This run uses the ASAP7 PDK with modified .lib files. The gates' delay, capacitance and power values were changed, so the results differ from those of the original ASAP7. The other PDK files (.lef, .gds, wire RC) are unchanged.

[config.mk]
export PLATFORM = asap7
export DESIGN_NAME = async_fifo_rd_ctrl
export DESIGN_NICKNAME = d
export VERILOG_FILES = /design/src/rtl/fifo_pkg.sv /design/src/rtl/gray_sync.sv /design/src/rtl/async_fifo_rd_ctrl.sv
export SDC_FILE = /design/constraint.sdc
export NUM_CORES = 1
export LEC_CHECK = 0
export ABC_AREA = 1
export BUFFER_PORTS_ARGS = -buffer_cell BUFx4_ASAP7_75t_R
export CAP_MARGIN = 20
export CORE_MARGIN = 1.5
export CORE_UTILIZATION = 61
export CORNER = TC
export CTS_BUF_LIST = BUFx16f_ASAP7_75t_R
export DETAILED_ROUTE_END_ITERATION = 8
export PLACE_DENSITY = 0.86
export SLEW_MARGIN = 40
export SYNTH_ARGS = -nofsm -noshare
export SYNTH_HDL_FRONTEND = slang
export SYNTH_SLANG_ARGS = --single-unit
export TC_NLDM_LIB_FILES = /design/modified/asap7sc7p5t_AO_RVT_TT_nldm_211120.lib /design/modified/asap7sc7p5t_INVBUF_RVT_TT_nldm_220122.lib /design/modified/asap7sc7p5t_OA_RVT_TT_nldm_211120.lib /design/modified/asap7sc7p5t_SIMPLE_RVT_TT_nldm_211120.lib /design/modified/asap7sc7p5t_SEQ_RVT_TT_nldm_220123.lib
[constraint.sdc]
# times in ps, capacitances in fF
create_clock -name clock -period 730 [get_ports clock]
set_input_delay 73 -clock clock [delete_from_list [all_inputs] [get_ports clock]]
set_output_delay 73 -clock clock [all_outputs]
set_load 5 [all_outputs]
[src/rtl/fifo_pkg.sv]
// rtl/fifo_pkg.sv - shared pointer types and Gray/binary helpers for the dual-clock FIFO
package fifo_pkg;

    // Default FIFO address width; ptr_t carries one extra wrap bit.
    localparam int FIFO_ADDR_WIDTH = 3;

    // Occupancy limit of the read-side output buffer.
    localparam int OUT_BUF_DEPTH = 2;

    // Widest pointer the helpers accept; narrower pointers are zero-extended.
    localparam int GRAY_W = 32;

    typedef logic [FIFO_ADDR_WIDTH:0] ptr_t;

    // Binary to Gray: each Gray bit is the XOR of adjacent binary bits.
    // Zero-extension of a narrower operand does not change the result bits.
    function automatic logic [GRAY_W-1:0] bin2gray(input logic [GRAY_W-1:0] bin);
        return bin ^ (bin >> 1);
    endfunction

    // Gray to binary: each binary bit is the XOR of all Gray bits at or above it.
    // Zero-extended upper bits contribute nothing to the narrow result.
    function automatic logic [GRAY_W-1:0] gray2bin(input logic [GRAY_W-1:0] gray);
        logic [GRAY_W-1:0] bin;
        bin = gray;
        for (int i = GRAY_W - 2; i >= 0; i--) begin
            bin[i] = bin[i+1] ^ gray[i];
        end
        return bin;
    endfunction

endpackage

[src/rtl/gray_sync.sv]
// rtl/gray_sync.sv - multi-flop vector synchronizer for Gray-coded pointers
module gray_sync #(
    parameter int WIDTH       = 4,
    parameter int SYNC_STAGES = 2
) (
    input  logic             clock,
    input  logic             reset,
    input  logic [WIDTH-1:0] din,
    output logic [WIDTH-1:0] dout
);

    logic [WIDTH-1:0] stage [SYNC_STAGES];

    // Shift the asynchronous Gray vector through the flop chain; only one bit
    // changes per pointer step, so any sampled value is old or new, never mixed.
    always_ff @(posedge clock or posedge reset) begin
        if (reset) begin
            for (int i = 0; i < SYNC_STAGES; i++) begin
                stage[i] <= '0;
            end
        end else begin
            stage[0] <= din;
            for (int i = 1; i < SYNC_STAGES; i++) begin
                stage[i] <= stage[i-1];
            end
        end
    end

    assign dout = stage[SYNC_STAGES-1];

endmodule

[src/rtl/async_fifo_rd_ctrl.sv]
// rtl/async_fifo_rd_ctrl.sv - read-domain controller of the dual-clock FIFO with streaming output buffer
module async_fifo_rd_ctrl
    import fifo_pkg::*;
#(
    parameter int ADDR_WIDTH  = FIFO_ADDR_WIDTH,
    parameter int DATA_WIDTH  = 8,
    parameter int SYNC_STAGES = 2
) (
    input  logic                  clock,
    input  logic                  reset,
    input  logic [ADDR_WIDTH:0]   wr_gray_in,
    output logic [ADDR_WIDTH:0]   rd_gray_out,
    output logic                  ram_rd_en,
    output logic [ADDR_WIDTH-1:0] ram_rd_addr,
    input  logic [DATA_WIDTH-1:0] ram_rd_data,
    output logic                  src_valid,
    output logic [DATA_WIDTH-1:0] src_data,
    input  logic                  src_ready,
    output logic [ADDR_WIDTH:0]   fill_level,
    output logic                  level_err
);

    localparam int PTR_W = ADDR_WIDTH + 1;
    localparam int DEPTH = 1 << ADDR_WIDTH;

    logic [PTR_W-1:0]      wr_gray_sync;
    logic [PTR_W-1:0]      wr_bin;
    logic [PTR_W-1:0]      rd_ptr;
    logic [PTR_W-1:0]      level_diff;
    logic                  pend;
    logic                  empty;
    logic                  pop;
    logic                  issue;
    logic [2:0]            occ_after_pop;
    logic [1:0]            buf_cnt;
    logic [DATA_WIDTH-1:0] buf_mem [OUT_BUF_DEPTH];

    gray_sync #(
        .WIDTH       (PTR_W),
        .SYNC_STAGES (SYNC_STAGES)
    ) u_wr_sync (
        .clock (clock),
        .reset (reset),
        .din   (wr_gray_in),
        .dout  (wr_gray_sync)
    );

    // Decode the synchronized write pointer and decide whether to issue a RAM read.
    // A read is issued only if the word it returns is guaranteed a buffer slot,
    // counting the read already in flight and any word leaving this cycle.
    always_comb begin
        wr_bin        = PTR_W'(gray2bin(GRAY_W'(wr_gray_sync)));
        empty         = (wr_bin == rd_ptr);
        pop           = src_valid && src_ready;
        occ_after_pop = 3'(buf_cnt) + 3'(pend) - 3'(pop);
        issue         = !empty && (occ_after_pop < 3'(OUT_BUF_DEPTH));
        level_diff    = wr_bin - rd_ptr;
    end

    assign ram_rd_en   = issue;
    assign ram_rd_addr = rd_ptr[ADDR_WIDTH-1:0];
    assign src_valid   = (buf_cnt != 2'd0);
    assign src_data    = buf_mem[0];

    // Advance the read pointer on issue, track the in-flight read, and publish the
    // Gray pointer one cycle later; the slot is released at issue because the RAM
    // read completes before the writer can observe the new pointer.
    always_ff @(posedge clock or posedge reset) begin
        if (reset) begin
            rd_ptr      <= '0;
            rd_gray_out <= '0;
            pend        <= 1'b0;
        end else begin
            if (issue) begin
                rd_ptr <= rd_ptr + PTR_W'(1);
            end
            rd_gray_out <= PTR_W'(bin2gray(GRAY_W'(rd_ptr)));
            pend        <= issue;
        end
    end

    // Two-entry output buffer: entry 0 is the head presented on the source port;
    // capture and pop in the same cycle keep the count and the word order.
    always_ff @(posedge clock or posedge reset) begin
        if (reset) begin
            buf_cnt    <= 2'd0;
            buf_mem[0] <= '0;
            buf_mem[1] <= '0;
        end else begin
            case ({pend, pop})
                2'b01: begin
                    buf_mem[0] <= buf_mem[1];
                    buf_cnt    <= buf_cnt - 2'd1;
                end
                2'b10: begin
                    buf_mem[buf_cnt[0]] <= ram_rd_data;
                    buf_cnt             <= buf_cnt + 2'd1;
                end
                2'b11: begin
                    if (buf_cnt == 2'd1) begin
                        buf_mem[0] <= ram_rd_data;
                    end else begin
                        buf_mem[0] <= buf_mem[1];
                        buf_mem[1] <= ram_rd_data;
                    end
                end
                default: begin
                end
            endcase
        end
    end

    // Register the unissued-entry count; a distance beyond DEPTH can only come from
    // a corrupted or multi-bit-changed Gray input and is latched until reset.
    always_ff @(posedge clock or posedge reset) begin
        if (reset) begin
            fill_level <= '0;
            level_err  <= 1'b0;
        end else begin
            fill_level <= level_diff;
            if (level_diff > PTR_W'(DEPTH)) begin
                level_err <= 1'b1;
            end
        end
    end

endmodule

[asap7_excerpts/config.mk]
# From asap7/config.mk (excerpt)
# The design's config.mk overrides what is set with ?=.
export DONT_USE_CELLS          = *x1p*_ASAP7* *xp*_ASAP7*
export DONT_USE_CELLS          += SDF* ICG*
export IO_PLACER_H             ?= M4
export IO_PLACER_V             ?= M5
export MIN_ROUTING_LAYER       ?= M2
export MIN_CLK_ROUTING_LAYER   ?= M4
export MAX_ROUTING_LAYER       ?= M7
[asap7_excerpts/tech.lef]
# From asap7/lef/asap7_tech_1x_201209.lef (excerpt)
LAYER M1
  TYPE ROUTING ;
  DIRECTION VERTICAL ;
  PITCH 0.036 ;
  WIDTH 0.018 ;
END M1
LAYER M2
  TYPE ROUTING ;
  DIRECTION HORIZONTAL ;
  WIDTH 0.018 ;
  PITCH 0.045 0.036 ;
END M2
LAYER M3
  TYPE ROUTING ;
  DIRECTION VERTICAL ;
  PITCH 0.036 ;
  WIDTH 0.018 ;
END M3
LAYER M4
  TYPE ROUTING ;
  DIRECTION HORIZONTAL ;
  PITCH 0.048 ;
  WIDTH 0.024 ;
END M4
LAYER M5
  TYPE ROUTING ;
  DIRECTION VERTICAL ;
  PITCH 0.048 ;
  WIDTH 0.024 ;
END M5
LAYER M6
  TYPE ROUTING ;
  DIRECTION HORIZONTAL ;
  PITCH 0.064 ;
  WIDTH 0.032 ;
END M6
LAYER M7
  TYPE ROUTING ;
  DIRECTION VERTICAL ;
  PITCH 0.064 ;
  WIDTH 0.032 ;
  TYPE ROUTING ;
  DIRECTION VERTICAL ;
END M7
# From asap7/lef/asap7sc7p5t_28_R_1x_220121a.lef (excerpt)
SITE asap7sc7p5t
  CLASS CORE ;
  SIZE 0.054 BY 0.270 ;
END asap7sc7p5t
[asap7_excerpts/setRC.tcl]
# From asap7/setRC.tcl (excerpt)
# kohm/um and fF/um, for estimates until the routed wires are extracted.
set_layer_rc -layer M2 -resistance 4.62311E-02 -capacitance 1.84542E-01
set_layer_rc -layer M3 -resistance 3.63251E-02 -capacitance 1.53955E-01
set_layer_rc -layer M4 -resistance 2.03083E-02 -capacitance 1.89434E-01
set_layer_rc -layer M5 -resistance 1.93005E-02 -capacitance 1.71593E-01
set_layer_rc -layer M6 -resistance 1.18619E-02 -capacitance 1.76146E-01
set_layer_rc -layer M7 -resistance 1.25311E-02 -capacitance 1.47030E-01
set_wire_rc -signal -resistance 3.23151E-02 -capacitance 1.73323E-01
set_wire_rc -clock -resistance 5.13971E-02 -capacitance 1.44549E-01
[asap7_excerpts/modified/cells.lib]
/* modified .lib: these are not the original PDK's values */
/* Excerpt of the modified library that the flow read. Cells: for some kinds of gate, the type with
   the most total area after synthesis of the first run. It also covers part of the worst setup path
   after layout of the first run. Some of that path's arcs have their delay table, with only the
   index points near the path's slews and loads. Of an arc's conditions, only those that set its
   delay on the path are kept. Further tables are examples, with their first few index points only.
   All files have the units and conditions of the first. Everything else is left out. */
/* /design/modified/asap7sc7p5t_AO_RVT_TT_nldm_211120.lib (modified) */
library (asap7sc7p5t_AO_RVT_TT_nldm_211120) {
  delay_model : table_lookup;
  capacitive_load_unit (1,ff);
  leakage_power_unit : "1pW";
  time_unit : "1ps";
  voltage_unit : "1V";
  input_threshold_pct_fall : 50;
  input_threshold_pct_rise : 50;
  nom_voltage : 0.7;
  output_threshold_pct_fall : 50;
  output_threshold_pct_rise : 50;
  slew_lower_threshold_pct_fall : 10;
  slew_lower_threshold_pct_rise : 10;
  slew_upper_threshold_pct_fall : 90;
  slew_upper_threshold_pct_rise : 90;
  lu_table_template (delay_template_7x7_x1) {
    variable_1 : input_net_transition;
    variable_2 : total_output_net_capacitance;
  }
  cell (AO22x1_ASAP7_75t_R) {
    area : 0.13122;
    leakage_power () {
      value : 115.159;
    }
    pin (Y) {
      direction : output;
      function : "(A1 * A2) + (B1 * B2)";
      timing () {
        related_pin : "A1";
        timing_sense : positive_unate;
        timing_type : combinational;
        cell_rise (delay_template_7x7_x1) {
          index_1 ("5, 10, 20");
          index_2 ("0.72, 1.44");
          values ( \
            "34.8754, 40.8311", \
            "36.8401, 42.7914", \
            "40.6707, 46.6083" \
          );
        }
      }
    }
    pin (A1) {
      direction : input;
      capacitance : 0.399416;
    }
    pin (A2) {
      direction : input;
      capacitance : 0.437176;
    }
    pin (B1) {
      direction : input;
      capacitance : 0.424717;
    }
    pin (B2) {
      direction : input;
      capacitance : 0.453083;
    }
  }
}
/* /design/modified/asap7sc7p5t_INVBUF_RVT_TT_nldm_220122.lib (modified) */
library (asap7sc7p5t_INVBUF_RVT_TT_nldm_211120) {
  lu_table_template (delay_template_7x7_x1) {
    variable_1 : input_net_transition;
    variable_2 : total_output_net_capacitance;
  }
  power_lut_template (power_template_7x7_x1) {
    variable_1 : input_transition_time;
    variable_2 : total_output_net_capacitance;
  }
  cell (BUFx2_ASAP7_75t_R) {
    area : 0.0729;
    leakage_power () {
      value : 197.818;
    }
    pin (Y) {
      direction : output;
      function : "A";
    }
    pin (A) {
      direction : input;
      capacitance : 0.625106;
    }
  }
  cell (BUFx4_ASAP7_75t_R) {
    area : 0.10206;
    pin (Y) {
      direction : output;
      function : "A";
      timing () {
        related_pin : "A";
        timing_sense : positive_unate;
        timing_type : combinational;
        cell_fall (delay_template_7x7_x1) {
          index_1 ("40, 80");
          index_2 ("2.88, 5.76");
          values ( \
            "53.698, 58.7118", \
            "70.3385, 75.6648" \
          );
        }
      }
    }
    pin (A) {
      direction : input;
      capacitance : 0.630339;
    }
  }
  cell (INVx1_ASAP7_75t_R) {
    area : 0.04374;
    leakage_power () {
      value : 40.927;
    }
    pin (Y) {
      direction : output;
      function : "!A";
      timing () {
        related_pin : "A";
        timing_sense : negative_unate;
        timing_type : combinational;
        cell_rise (delay_template_7x7_x1) {
          index_1 ("80, 160");
          index_2 ("2.88, 5.76, 11.52");
          values ( \
            "50.7503, 71.1587, 102.119", \
            "69.5099, 97.9497, 138.991" \
          );
        }
      }
      internal_power () {
        related_pin : "A";
        rise_power (power_template_7x7_x1) {
          index_1 ("5, 10, 20");
          index_2 ("0.72, 1.44, 2.88");
          values ( \
            "0.100908, 0.103548, 0.105332", \
            "0.0964767, 0.0989675, 0.0997303", \
            "0.0949229, 0.0964975, 0.0996274" \
          );
        }
      }
    }
    pin (A) {
      direction : input;
      capacitance : 0.681921;
    }
  }
}
/* /design/modified/asap7sc7p5t_OA_RVT_TT_nldm_211120.lib (modified) */
library (asap7sc7p5t_OA_RVT_TT_nldm_211120) {
  lu_table_template (delay_template_7x7_x1) {
    variable_1 : input_net_transition;
    variable_2 : total_output_net_capacitance;
  }
  cell (OAI21x1_ASAP7_75t_R) {
    area : 0.11664;
    leakage_power () {
      value : 103.663;
    }
    pin (Y) {
      direction : output;
      function : "(!A1 * !A2) + (!B)";
      timing () {
        related_pin : "B";
        timing_sense : negative_unate;
        timing_type : combinational;
        when : "(!A1 * A2)";
        cell_fall (delay_template_7x7_x1) {
          index_1 ("20, 40, 80");
          index_2 ("1.44, 2.88, 5.76");
          values ( \
            "19.8083, 25.5724, 36.3866", \
            "25.6654, 33.0825, 45.3875", \
            "33.4491, 43.5368, 59.643" \
          );
        }
      }
    }
    pin (A1) {
      direction : input;
      capacitance : 1.40162;
    }
    pin (A2) {
      direction : input;
      capacitance : 1.20015;
    }
    pin (B) {
      direction : input;
      capacitance : 1.57587;
    }
  }
}
/* /design/modified/asap7sc7p5t_SIMPLE_RVT_TT_nldm_211120.lib (modified) */
library (asap7sc7p5t_SIMPLE_RVT_TT_nldm_211120) {
  lu_table_template (delay_template_7x7_x1) {
    variable_1 : input_net_transition;
    variable_2 : total_output_net_capacitance;
  }
  power_lut_template (power_template_7x7_x1) {
    variable_1 : input_transition_time;
    variable_2 : total_output_net_capacitance;
  }
  cell (AND2x2_ASAP7_75t_R) {
    area : 0.08748;
    leakage_power () {
      value : 154.28;
    }
    pin (Y) {
      direction : output;
      function : "(A * B)";
      timing () {
        related_pin : "A";
        timing_sense : positive_unate;
        timing_type : combinational;
        cell_rise (delay_template_7x7_x1) {
          index_1 ("5, 10, 20");
          index_2 ("1.44, 2.88, 5.76");
          values ( \
            "23.1535, 27.423, 34.8408", \
            "24.5967, 28.8534, 36.2997", \
            "27.3474, 31.5967, 39.0241" \
          );
        }
      }
    }
    pin (A) {
      direction : input;
      capacitance : 0.633157;
    }
    pin (B) {
      direction : input;
      capacitance : 0.689482;
    }
  }
  cell (FAx1_ASAP7_75t_R) {
    area : 0.20412;
    leakage_power () {
      value : 154.898;
    }
    pin (CON) {
      direction : output;
      function : "(!A * !B) + (!A * !CI) + (!B * !CI)";
      timing () {
        related_pin : "A";
        timing_sense : negative_unate;
        timing_type : combinational;
        cell_rise (delay_template_7x7_x1) {
          index_1 ("5, 10, 20");
          index_2 ("0.72, 1.44");
          values ( \
            "23.898, 30.9084", \
            "25.8887, 32.966", \
            "29.4506, 36.5191" \
          );
        }
      }
    }
    pin (SN) {
      direction : output;
      function : "(A * B * !CI) + (A * !B * CI) + (!A * B * CI) + (!A * !B * !CI)";
    }
    pin (A) {
      direction : input;
      capacitance : 1.84523;
    }
    pin (B) {
      direction : input;
      capacitance : 2.01668;
    }
    pin (CI) {
      direction : input;
      capacitance : 1.5094;
    }
  }
  cell (NAND2x1_ASAP7_75t_R) {
    area : 0.08748;
    leakage_power () {
      value : 104.008;
    }
    pin (Y) {
      direction : output;
      function : "(!A) + (!B)";
      timing () {
        related_pin : "A";
        timing_sense : negative_unate;
        timing_type : combinational;
        cell_rise (delay_template_7x7_x1) {
          index_1 ("5, 10, 20");
          index_2 ("0.72, 1.44");
          values ( \
            "19.8203, 25.4819", \
            "23.0967, 28.9441", \
            "30.0838, 35.8211" \
          );
        }
      }
    }
    pin (A) {
      direction : input;
      capacitance : 1.00008;
    }
    pin (B) {
      direction : input;
      capacitance : 1.00023;
    }
  }
  cell (NOR2x1_ASAP7_75t_R) {
    area : 0.08748;
    leakage_power () {
      value : 97.6547;
    }
    pin (Y) {
      direction : output;
      function : "(!A * !B)";
      internal_power () {
        related_pin : "B";
        rise_power (power_template_7x7_x1) {
          index_1 ("5, 10");
          index_2 ("0.72, 1.44");
          values ( \
            "0.262293, 0.267434", \
            "0.253977, 0.261887" \
          );
        }
      }
    }
    pin (A) {
      direction : input;
      capacitance : 1.30177;
    }
    pin (B) {
      direction : input;
      capacitance : 1.32233;
    }
  }
  cell (NOR3x2_ASAP7_75t_R) {
    area : 0.2916;
    pin (Y) {
      direction : output;
      function : "(!A * !B * !C)";
      timing () {
        related_pin : "A";
        timing_sense : negative_unate;
        timing_type : combinational;
        cell_rise (delay_template_7x7_x1) {
          index_1 ("20, 40, 80");
          index_2 ("2.88, 5.76");
          values ( \
            "18.0599, 24.4041", \
            "22.5104, 30.5074", \
            "28.4109, 38.8113" \
          );
        }
      }
    }
    pin (A) {
      direction : input;
      capacitance : 3.46171;
    }
    pin (B) {
      direction : input;
      capacitance : 3.38538;
    }
    pin (C) {
      direction : input;
      capacitance : 3.12296;
    }
  }
  cell (OR2x2_ASAP7_75t_R) {
    area : 0.08748;
    leakage_power () {
      value : 183.227;
    }
    pin (Y) {
      direction : output;
      function : "(A) + (B)";
      timing () {
        related_pin : "A";
        timing_sense : positive_unate;
        timing_type : combinational;
        cell_rise (delay_template_7x7_x1) {
          index_1 ("5, 10");
          index_2 ("1.44, 2.88, 5.76");
          values ( \
            "29.5304, 34.915, 44.5475", \
            "32.3461, 37.7562, 47.393" \
          );
        }
      }
    }
    pin (A) {
      direction : input;
      capacitance : 0.679001;
    }
    pin (B) {
      direction : input;
      capacitance : 0.697824;
    }
  }
  cell (TIEHIx1_ASAP7_75t_R) {
    area : 0.04374;
    leakage_power () {
      value : 0.876833;
    }
    pin (H) {
      direction : output;
      function : "1";
    }
  }
  cell (XOR2x2_ASAP7_75t_R) {
    area : 0.16038;
    leakage_power () {
      value : 275.189;
    }
    pin (Y) {
      direction : output;
      function : "(A * !B) + (!A * B)";
      timing () {
        related_pin : "A";
        timing_sense : positive_unate;
        timing_type : combinational;
        when : "!B";
        cell_rise (delay_template_7x7_x1) {
          index_1 ("5, 10");
          index_2 ("1.44, 2.88");
          values ( \
            "41.8831, 48.9863", \
            "44.0765, 51.1748" \
          );
        }
      }
    }
    pin (A) {
      direction : input;
      capacitance : 0.939254;
    }
    pin (B) {
      direction : input;
      capacitance : 0.991472;
    }
  }
}
/* /design/modified/asap7sc7p5t_SEQ_RVT_TT_nldm_220123.lib (modified) */
library (asap7sc7p5t_SEQ_RVT_TT_nldm_220123) {
  lu_table_template (delay_template_7x7) {
    variable_1 : input_net_transition;
    variable_2 : total_output_net_capacitance;
  }
  power_lut_template (passive_power_template_7x1) {
    variable_1 : input_transition_time;
  }
  cell (DFFASRHQNx1_ASAP7_75t_R) {
    area : 0.37908;
    leakage_power () {
      value : 349.152;
    }
    pin (QN) {
      direction : output;
      function : "IQN";
      timing () {
        related_pin : "CLK";
        timing_sense : non_unate;
        timing_type : rising_edge;
        cell_fall (delay_template_7x7) {
          index_1 ("10, 20");
          index_2 ("2.88, 5.76");
          values ( \
            "119.965, 143.332", \
            "125.813, 149.184" \
          );
        }
      }
    }
    pin (CLK) {
      direction : input;
      capacitance : 0.55085;
      internal_power () {
        when : "(!D * !RESETN * !SETN * !QN)";
        rise_power (passive_power_template_7x1) {
          index_1 ("5, 10");
          values ( \
            "0.210941, 0.208645" \
          );
        }
      }
    }
    pin (D) {
      direction : input;
      capacitance : 0.668398;
    }
    pin (RESETN) {
      direction : input;
      capacitance : 0.88035;
    }
    pin (SETN) {
      direction : input;
      capacitance : 1.28455;
    }
    ff (IQN,IQNN) {
      clear : "!SETN";
      clocked_on : "CLK";
      next_state : "!D";
      preset : "!RESETN";
    }
  }
}
The following results are with the modified .lib, not the original.
The excerpt's cells in the synthesized netlist of the first run
{"cell_type": "DFFASRHQNx1", "count": 40, "area_um2": 15.163}
{"cell_type": "INVx1", "count": 47, "area_um2": 2.056}
{"cell_type": "NOR2x1", "count": 21, "area_um2": 1.837}
{"cell_type": "BUFx2", "count": 15, "area_um2": 1.094}
{"cell_type": "AO22x1", "count": 8, "area_um2": 1.050}
{"cell_type": "XOR2x2", "count": 6, "area_um2": 0.962}
{"cell_type": "OAI21x1", "count": 8, "area_um2": 0.933}
{"cell_type": "AND2x2", "count": 6, "area_um2": 0.525}
{"cell_type": "NOR3x2", "count": 1, "area_um2": 0.292}
{"cell_type": "FAx1", "count": 1, "area_um2": 0.204}
{"cell_type": "NAND2x1", "count": 1, "area_um2": 0.087}
{"cell_type": "OR2x2", "count": 1, "area_um2": 0.087}
{"cell_type": "TIEHIx1", "count": 1, "area_um2": 0.044}
{"cell_type": "types not in the excerpt (12)", "count": 52, "area_um2": 6.401}
{"cell_type": "total", "count": 208, "area_um2": 30.735}

Worst setup path after layout of the first run, arc by arc
Extracted parasitics: loads include the wires, and delays are computed at the effective capacitance, not at the whole load.
{"block": "layout_path_start", "path_kind": "reg2out", "launch_clock_arrival_ps": 59.7}
{"cell_type": "DFFASRHQNx1", "pins": "CLK to QN", "edges": "rise to fall", "wire_delay_in_ps": 0.0, "input_slew_ps": 16.9, "load_fF": 5.04, "cell_delay_ps": 141.2, "t_out_ps": 200.9}
{"cell_type": "INVx1", "pins": "A to Y", "edges": "fall to rise", "wire_delay_in_ps": 0.3, "input_slew_ps": 94.6, "load_fF": 4.30, "cell_delay_ps": 64.8, "t_out_ps": 266.0}
{"cell_type": "NOR3x1", "pins": "B to Y", "edges": "rise to fall", "wire_delay_in_ps": 0.5, "input_slew_ps": 80.6, "load_fF": 4.95, "cell_delay_ps": 52.7, "t_out_ps": 319.2}
{"cell_type": "NOR2x1", "pins": "A to Y", "edges": "fall to rise", "wire_delay_in_ps": 0.9, "input_slew_ps": 60.4, "load_fF": 1.41, "cell_delay_ps": 25.0, "t_out_ps": 345.0}
{"cell_type": "NOR2x1", "pins": "B to Y", "edges": "rise to fall", "wire_delay_in_ps": 0.1, "input_slew_ps": 27.6, "load_fF": 3.95, "cell_delay_ps": 27.8, "t_out_ps": 372.9}
{"cell_type": "NOR2x2", "pins": "A to Y", "edges": "fall to rise", "wire_delay_in_ps": 0.3, "input_slew_ps": 45.0, "load_fF": 3.59, "cell_delay_ps": 24.5, "t_out_ps": 397.8}
{"cell_type": "OAI21x1", "pins": "B to Y", "edges": "rise to fall", "wire_delay_in_ps": 0.2, "input_slew_ps": 27.7, "load_fF": 5.24, "cell_delay_ps": 37.6, "t_out_ps": 435.6}
{"cell_type": "NOR3x2", "pins": "A to Y", "edges": "fall to rise", "wire_delay_in_ps": 0.3, "input_slew_ps": 74.0, "load_fF": 5.55, "cell_delay_ps": 36.6, "t_out_ps": 472.5}
{"cell_type": "NOR2x2", "pins": "B to Y", "edges": "rise to fall", "wire_delay_in_ps": 0.6, "input_slew_ps": 50.0, "load_fF": 8.69, "cell_delay_ps": 36.6, "t_out_ps": 509.7}
{"cell_type": "BUFx4", "pins": "A to Y", "edges": "fall to fall", "wire_delay_in_ps": 1.0, "input_slew_ps": 45.4, "load_fF": 5.16, "cell_delay_ps": 59.8, "t_out_ps": 570.5}
{"block": "layout_path_end", "t_arrival_ps": 570.9, "required_time_ps": 657.0, "setup_slack_ps": 86.1}

The following results are with the modified .lib, not the original.
==> results of run 1 <==
-- routing by layer --
metal,share of wire,GRT usage,vias to the layer above
M1,-,-,724
M2,0.38,0.140,997
M3,0.48,0.128,94
M4,0.083,0.0266,25
M5,0.058,0.0238,2
M6,0,0,0
M7,0,0,-
-- kinds of logic (layout without fill, tap and decap cells) --
logic type | Yosys count | in the layout
AOI/OAI and AO/OA | 40 | 40
xor gates and xnor gates | 8 | 8
adders and majority gates | 1 | 1
buffers and inverters | 65 | 94
DFF | 40 | 40
other | 1 | 40
and+or+nand+nor | 53 | 53
-- layout make-up --
class,count,area [µm²],area share
clock buffer,5,1.60,0.0418
clock inverter,3,0.219,0.00571
inverter,49,2.25,0.0586
multi-input combinational,102,12.1,0.316
sequential,40,15.2,0.396
tap,50,1.46,0.0380
tie,40,1.75,0.0456
timing repair buffer,37,3.76,0.0981
-- report_power, final --
group          switching [mW]  leakage [nW]  internal (mW)
Clock                  0.0299          3.89         0.0724
Sequential             0.0207          8.53         0.0799
Combinational           0.131          16.4          0.115
-- sequential cells by signal, indices dropped and copies added (netlist names), 2 cells and up --
name	count
src_data	8
fill_level	4
u_wr_sync.stage	4
rd_ptr	4
buf_mem	8
rd_gray_out	4
buf_cnt	2
u_wr_sync.dout	4
-- final timing paths --
check,start,endpoint,slack [ps],cells after the start
worst min register to register,u_wr_sync.stage[4],u_wr_sync.dout[0],82,1
worst min-delay path,wr_gray_in[0],u_wr_sync.stage[4],19,1
worst max-delay path,u_wr_sync.dout[1],ram_rd_en,86,9
worst max register to register,u_wr_sync.dout[1],rd_ptr[1],193,11
max in group asynchronous,reset,rd_gray_out[0],643,2
min in group asynchronous,reset,buf_mem[5],41,2
-- metrics by stage --
stage	hold WS, ps	std cells
3_3_place_gp	83.3	318
5_1_grt	16.6	326
6_report	18.9	326
3_5_place_dp	83.5	318
4_1_cts	19.3	326
2_1_floorplan	54.9	247
-- cells in the final DEF, fill, tap and decap left out, drive strengths merged --
cell type and n:
BUF 42, XNOR2 2, OA21 3, AND2 7, NOR3 10, XOR2 6, OAI21 8, OR2 1
AO32 8, FA 1, AO22 8, AND3 2, INV 52, TIEHI 40, NAND2 1, AOI21 3
DFFASRHQN 40, AO21 10, NOR2 32
-- critical path, cell delays in order, from the launching register on --
cell and delay, ps:
DFFASRHQNx1 141, INVx1 65, NOR3x1 53, NOR2x1 25, NOR2x1 28, NOR2x2 25, OAI21x1 38, NOR3x2 37
NOR2x2 37, BUFx4 60
==> impl_metrics.ini, run 1 <==
[outcome]
status = completed

[place]
place_area_um2 = 36.5
hpwl_um = 376
io_buffers = 36
pre_cts_ws_ps = 157
gp_congestion = 0.513

[clocking]
cts-root-buf = BUFx16f
cts_setup_buffers = 0
numCtsBuffers = 5
cts_resized = 0
cts.sinks = 40
cts.path.max_buffers = 2
cts_tree = built
clk_pin_slew_ps = 17
htree_levels = 2
clock_latency_ps = 60
cts_hold_buffers = 0

[power_and_ir_drop]
p_leak_nw = 28.8
power_per_cell_area_nw_per_um2 = 11700
peakVddDrop_mv = 3.47
p_total_mw = 0.450

[drt]
route.m3.wl_um = 230
wire_per_inst_um = 1.47
drtAntennaViolNets = 0
drt_first_pass_iters = 3
remaining_drc_errors = 0
viasPerCell = 5.65
vias = 1842
drt_wl_total_um = 480
wl_m2_um = 181
wl_m4_um = 40
drt_iter0_drc = 36

[layout]
syn2layout_area_growth_pct = 24.7
insertedDiodeCount = 0
drive_gt1_frac = 0.286
final_core_util = 0.803
design_area_um2 = 38.3
fin_nets = 291
fill_cells = 217

[sta]
tns_ps = 0
rsz0062_at_grt = false
final.period_utilization = 0.882
hold_viol = 0
slew_headroom = 0.442
fin_crit_ps = 644
setup_viol = 0
final_max_slew_viol_count = 0
setup_slack_ps = 86.1
fmax_mhz = 1550
clock-skew-final_ps = 4.45
tightest_slew_ps = 179

[floorplanning]
die_h_um = 10.1
rows = 25
io_pins = 37
initial_core_util = 0.644
die_width_um = 10.1
core-area_um2 = 47.7
fp.dieArea_um2 = 102

[yosys]
async_flop_share = 1.00
synth_seq_area_share = 0.493
ys_types = 25
synth_area_leaders = DFFASRHQNx1 (49%), INVx1 (6.7%), NOR2x1 (6.0%)
ys_warn_count = 1
synth_top_cell_area_share = 0.493
synth-compound-area-share = 0.145
ys_ff_latch = 40
synth.avg_cell_area_um2 = 0.148
synth_comb_area_leader = simple AND/OR/NAND/NOR gates
ys_dominant_reg_cell = DFFASRHQNx1
syn_inst = 208
synth_xor_area_frac = 0.0417
yosysMostFrequentCell = INVx1
synthTopCellsByCount = INVx1 (47), DFFASRHQNx1 (40), NOR2x1 (21)
synthSimpleGateAreaFrac = 0.202
synth_area_um2 = 30.7
synthAdderAreaFrac = 0.00664
yosysTopAreaCell = DFFASRHQNx1

[global_route]
grt_usage = 0.0649
grt_pass1_vias = 1868
grt_first_pass_wirelength_um = 846
grt_max_degree = 41
overflow = 0

[critical_path]
crit_required_ps = 657
critPathLaunchType = flip-flop
path_max_fanout = 6
path_class = reg2out
cp.arrival_ps = 571
endpoint_kind = primary output

[job]
drv_cap = 0

[hold_path]
hold_path.class = in2reg
Power figures use the tool's default switching activity.
==> run 2: changes to the inputs <==
REMOVE_ABC_BUFFERS = 1   (was not set)
The following results are with the modified .lib, not the original.
==> impl_metrics.ini, run 2 (same netlist as run 1, synthesis figures left out) <==
[outcome]
status = completed

[power_and_ir_drop]
p_comb_frac = 0.550
power_frac_seq = 0.225
clkPwrFrac = 0.225
internal_power_mw = 0.267
power_per_cell_area_nw_per_um2 = 11700
p_leak_nw = 28.8
swShare = 0.404
peakVddDrop_mv = 3.98
p_switching_mw = 0.181

[hold_path]
hold_path.class = in2reg
holdPathEnd = u_wr_sync.stage[4]
holdPathStages = 1
min_from = wr_gray_in[0]

[critical_path]
cp.arrival_ps = 571
crit_required_ps = 657
reg2reg_depth = 11
path_class = reg2out
endpoint_kind = primary output
path_max_fanout = 6
reg2reg_from = u_wr_sync.dout[1]
r2r_slack_ps = 194
timing.rr.end = rd_ptr[1]
critPathLaunchType = flip-flop

[layout]
syn2layout_area_growth_pct = 24.6
layout_commonest_cell = INVx1
drive_gt1_frac = 0.286
fin_nets = 291
insertedDiodeCount = 0
layout_common_cells = INVx1 (46), DFFASRHQNx1 (40), TIEHIx1 (40)

[floorplanning]
fp.dieArea_um2 = 102
core-area_um2 = 47.7
rows = 25
io_pins = 37
die_h_um = 10.1
die_width_um = 10.1
initial_core_util = 0.644

[sta]
setup_viol = 0
final.period_utilization = 0.882
slew_headroom = 0.438
clock-skew-final_ps = 3.78
rsz0062_at_grt = false
fmax_mhz = 1550
final_max_slew_viol_count = 0
hold-worst-slack_ps = 20.7
fin_crit_ps = 644
tns_ps = 0
tightest_slew_ps = 180
hold_viol = 0

[job]
drv_cap = 0

[clocking]
htree_levels = 2
cts_hold_buffers = 0
cts.sinks = 40
cts-root-buf = BUFx16f
cts_setup_buffers = 0
clock_latency_ps = 59
cts_tree = built
clk_pin_slew_ps = 15
cts_resized = 0
cts.path.max_buffers = 2
numCtsBuffers = 5

[global_route]
grt_pass1_vias = 1806
grt_usage = 0.0627
grt_first_pass_wirelength_um = 814
overflow = 0
grt_max_degree = 41

[place]
io_buffers = 36
gp_congestion = 0.524
hpwl_um = 382

[drt]
drtAntennaViolNets = 0
vias = 1852
viasPerCell = 5.68
drt_wl_total_um = 474
remaining_drc_errors = 0
wire_per_inst_um = 1.45
drt_first_pass_iters = 2
drt_iter0_drc = 19
## run 2: cell count changes in the layout (fill, tap and decap cells not counted)
cell / previous run / this run
INVx2: 1 / 3
INVx3: 4 / 2
## run 2: routing by layer
layer,vias to the layer above,GRT usage,wire [µm]
M2,1003,0.127,161
M3,101,0.131,242
M1,724,-,-
M7,-,0,0
M5,0,0.0204,20
M4,24,0.0270,49
M6,0,0,0
## run 2: critical path: stages, from the launching register on
cell and delay (ps):
DFFASRHQNx1 141, INVx1 65, NOR3x1 52, NOR2x1 25, NOR2x1 28, NOR2x2 25
OAI21x1 39, NOR3x2 37, NOR2x2 37, BUFx4 60
## run 2: power groups by stage
stage	Clock (mW)	Combinational (mW)	Sequential [mW]
2_1_floorplan	0	0.182	0.102
5_1_grt	0.104	0.257	0.102
4_1_cts	0.102	0.248	0.101
3_3_place_gp	0	0.244	0.101
6_report	0.101	0.247	0.101
3_5_place_dp	0	0.247	0.102
## run 2: final cells by class
| type | count | area, µm² |
|---|---|---|
| Clock inverter | 3 | 0.190 |
| Inverter | 49 | 2.25 |
| Tap cell | 50 | 1.46 |
| Clock buffer | 5 | 1.60 |
| Tie cell | 40 | 1.75 |
| Multi-Input combinational cell | 102 | 12.1 |
| Sequential cell | 40 | 15.2 |
| Timing Repair Buffer | 37 | 3.76 |
| Fill cell | 226 | 9.45 |
## run 2: stage by stage
stage,instance area (µm²),cells,setup WS (ps),power (mW),utilization
6_report,38.3,326,86.4,0.449,0.802
4_1_cts,38.3,326,83.0,0.451,0.802
3_5_place_dp,36.5,318,151,0.349,0.765
5_1_grt,38.3,326,67.2,0.463,0.802
3_3_place_gp,36.5,318,164,0.345,0.764
2_1_floorplan,31.3,231,187,0.284,-
## run 2: worst max-delay path by stage
| stage | start | to | slack [ps] | cells after the start |
|---|---|---|---|---|
| final | u_wr_sync.dout[1] | ram_rd_en | 86 | 9 |
| after global routing | u_wr_sync.dout[1] | ram_rd_en | 67 | 9 |
| after CTS | u_wr_sync.dout[1] | ram_rd_en | 83 | 9 |
| after detailed placement | u_wr_sync.dout[1] | ram_rd_en | 151 | 9 |
| after global placement | u_wr_sync.dout[1] | ram_rd_en | 164 | 9 |
| after floorplan | rd_ptr[1] | rd_ptr[1] | 187 | 9 |
==> run 3: changes to the inputs <==
CELL_PAD_IN_SITES_DETAIL_PLACEMENT = 1   (was not set)
CELL_PAD_IN_SITES_GLOBAL_PLACEMENT = 1   (was not set)
CORE_UTILIZATION = 49   (was 61)
PLACE_DENSITY = not set   (was 0.86)
PLACE_DENSITY_LB_ADDON = 0.1   (was not set)
SYNTH_HIERARCHICAL = 1   (was not set)
SYNTH_MINIMUM_KEEP_SIZE = 0   (was not set)
The following results are with the modified .lib, not the original.
==> impl_metrics.ini, run 3 <==
[outcome]
status = completed

[yosys]
async_flop_share = 1.00
ys_dominant_reg_cell = DFFASRHQNx1
ys_ff_latch = 40
yosysTopAreaCell = DFFASRHQNx1
synthTopCellsByCount = INVx1 (45), DFFASRHQNx1 (40), NOR2x1 (28)
synth_area_leaders = DFFASRHQNx1 (49%), NOR2x1 (8.0%), INVx1 (6.4%)
synth_top_cell_area_share = 0.493
ys_warn_count = 33
yosysMostFrequentCell = INVx1
syn_inst = 220
ys_types = 24
synth_area_um2 = 30.8
synth_seq_area_share = 0.493
synth.avg_cell_area_um2 = 0.140

[drt]
drt_wl_total_um = 512
wl_m2_um = 201
drt_first_pass_iters = 3
remaining_drc_errors = 0
drt_iter0_drc = 27
route.m3.wl_um = 247
vias = 1902
drtAntennaViolNets = 0
wl_m4_um = 42
viasPerCell = 5.58
wire_per_inst_um = 1.50
highest_layer = M5

[critical_path]
path_common_cell = NOR2x2
path_class = reg2out
critPathMaxStageDelay_ps = 107
path_max_fanout = 5
r2r_slack_ps = 185
cp.arrival_ps = 557
endpoint_kind = primary output
critPathLaunchType = flip-flop
path_cells = INVx2 -> NOR2x2 -> OAI21x1 -> AOI21x1 -> NOR2x1 -> NOR2x1 -> OAI21x1 -> NOR2x2 -> NOR2x2 -> BUFx4
critPathBufInv = 2
crit_required_ps = 657
crit_family = simple AND/OR/NAND/NOR gates
critPathSlowestCell = DFFASRHQNx1

[floorplanning]
initial_core_util = 0.516
die_width_um = 10.9
io_pins = 37
fp.dieArea_um2 = 119
core-area_um2 = 59.6
die_h_um = 10.9
rows = 28

[clocking]
cts-root-buf = BUFx16f
cts.path.max_buffers = 2
cts_hold_buffers = 0
cts_resized = 0
clk_pin_slew_ps = 16
cts.sinks = 40
cts_setup_buffers = 0
htree_levels = 2
clock_latency_ps = 59
cts_tree = built
numCtsBuffers = 5

[layout]
drive_gt1_frac = 0.288
insertedDiodeCount = 0
layout_commonest_cell = INVx1
syn2layout_area_growth_pct = 24.8
fin_nets = 300
layout_common_cells = INVx1 (45), DFFASRHQNx1 (40), TIEHIx1 (40)
design_area_um2 = 38.4
instances_no_fill = 341
final_core_util = 0.644

[global_route]
grt_max_degree = 33
grt_usage = 0.0548
grt_pass1_vias = 1863
overflow = 0
grt_first_pass_wirelength_um = 867

[sta]
fin_crit_ps = 630
slew_headroom = 0.491
final_max_slew_viol_count = 0
rsz0062_at_grt = false
setup_viol = 0
fmax_mhz = 1590
tns_ps = 0
clock-skew-final_ps = 4.38
final.period_utilization = 0.863
setup_slack_ps = 100
tightest_slew_ps = 163
hold-worst-slack_ps = 20.1
hold_viol = 0

[place]
hpwl_um = 405
gp_congestion = 0.536
io_buffers = 36
dp.cells = 331
place_area_um2 = 36.4
pre_cts_ws_ps = 169

[power_and_ir_drop]
peakVddDrop_mv = 2.75
power_per_cell_area_nw_per_um2 = 11500
p_total_mw = 0.443
p_leak_nw = 29.1

[job]
drv_cap = 0

[hold_path]
hold_path.class = in2reg
==> run 3: changes by cell type after synthesis, moves of 2 or more <==
cell / before / now
INVx2: 1 / 12
NOR2x1: 21 / 28
NOR2x2: 11 / 5
NOR3x1: 9 / 4
OAI21x1: 8 / 12
BUFx2: 15 / 18
XOR2x2: 6 / 9
INVx1: 47 / 45
OA21x2: 3 / 1
==> run 3: where the power goes <==
| group | leakage (nW) | internal, mW | switching (mW) | total, mW |
|---|---|---|---|---|
| clock | 3.85 | 0.0722 | 0.0295 | 0.102 |
| sequential | 8.51 | 0.0797 | 0.0229 | 0.103 |
| combinational | 16.7 | 0.115 | 0.123 | 0.239 |
==> run 3: cell families (layout without fill, tap and decap cells) <==
family,Yosys count,count (layout),synth area share
fa+ha+maj,1,1,0.00664
compound gates,42,42,0.153
xor+xnor,10,10,0.0521
flops,40,40,0.493
other cells,2,40,0.00284
simple gates,48,48,0.157
buf+inv,77,104,0.135
==> run 3: worst paths after layout <==
check	end	startpoint	depth (start not counted)
worst max-delay path	ram_rd_en	u_wr_sync/dout[3]	10
worst min-delay path	u_wr_sync/stage[7]	wr_gray_in[3]	1
worst max register to register	level_err	u_wr_sync/dout[2]	11
worst min register to register	u_wr_sync/dout[2]	u_wr_sync/stage[6]	1
max in group asynchronous	fill_level[0]	reset	2
min in group asynchronous	u_wr_sync/stage[4]	reset	2
==> run 3: cell type report <==
cell class | instances | area [µm²]
repair buffers | 38 | 3.91
clock buffers | 5 | 1.60
fillers | 458 | 21.2
multi-input cells | 101 | 11.4
clock inverters | 3 | 0.190
flip-flops and latches | 40 | 15.2
well taps | 56 | 1.63
tie cells | 40 | 1.75
inverters | 58 | 2.78
==> run 3: metal layers <==
layer	GRT usage	vias to the layer above
M1	-	739
M2	0.122	1060
M3	0.106	84
M5	0.0188	0
M6	0	0
M7	0	-
M4	0.0225	19
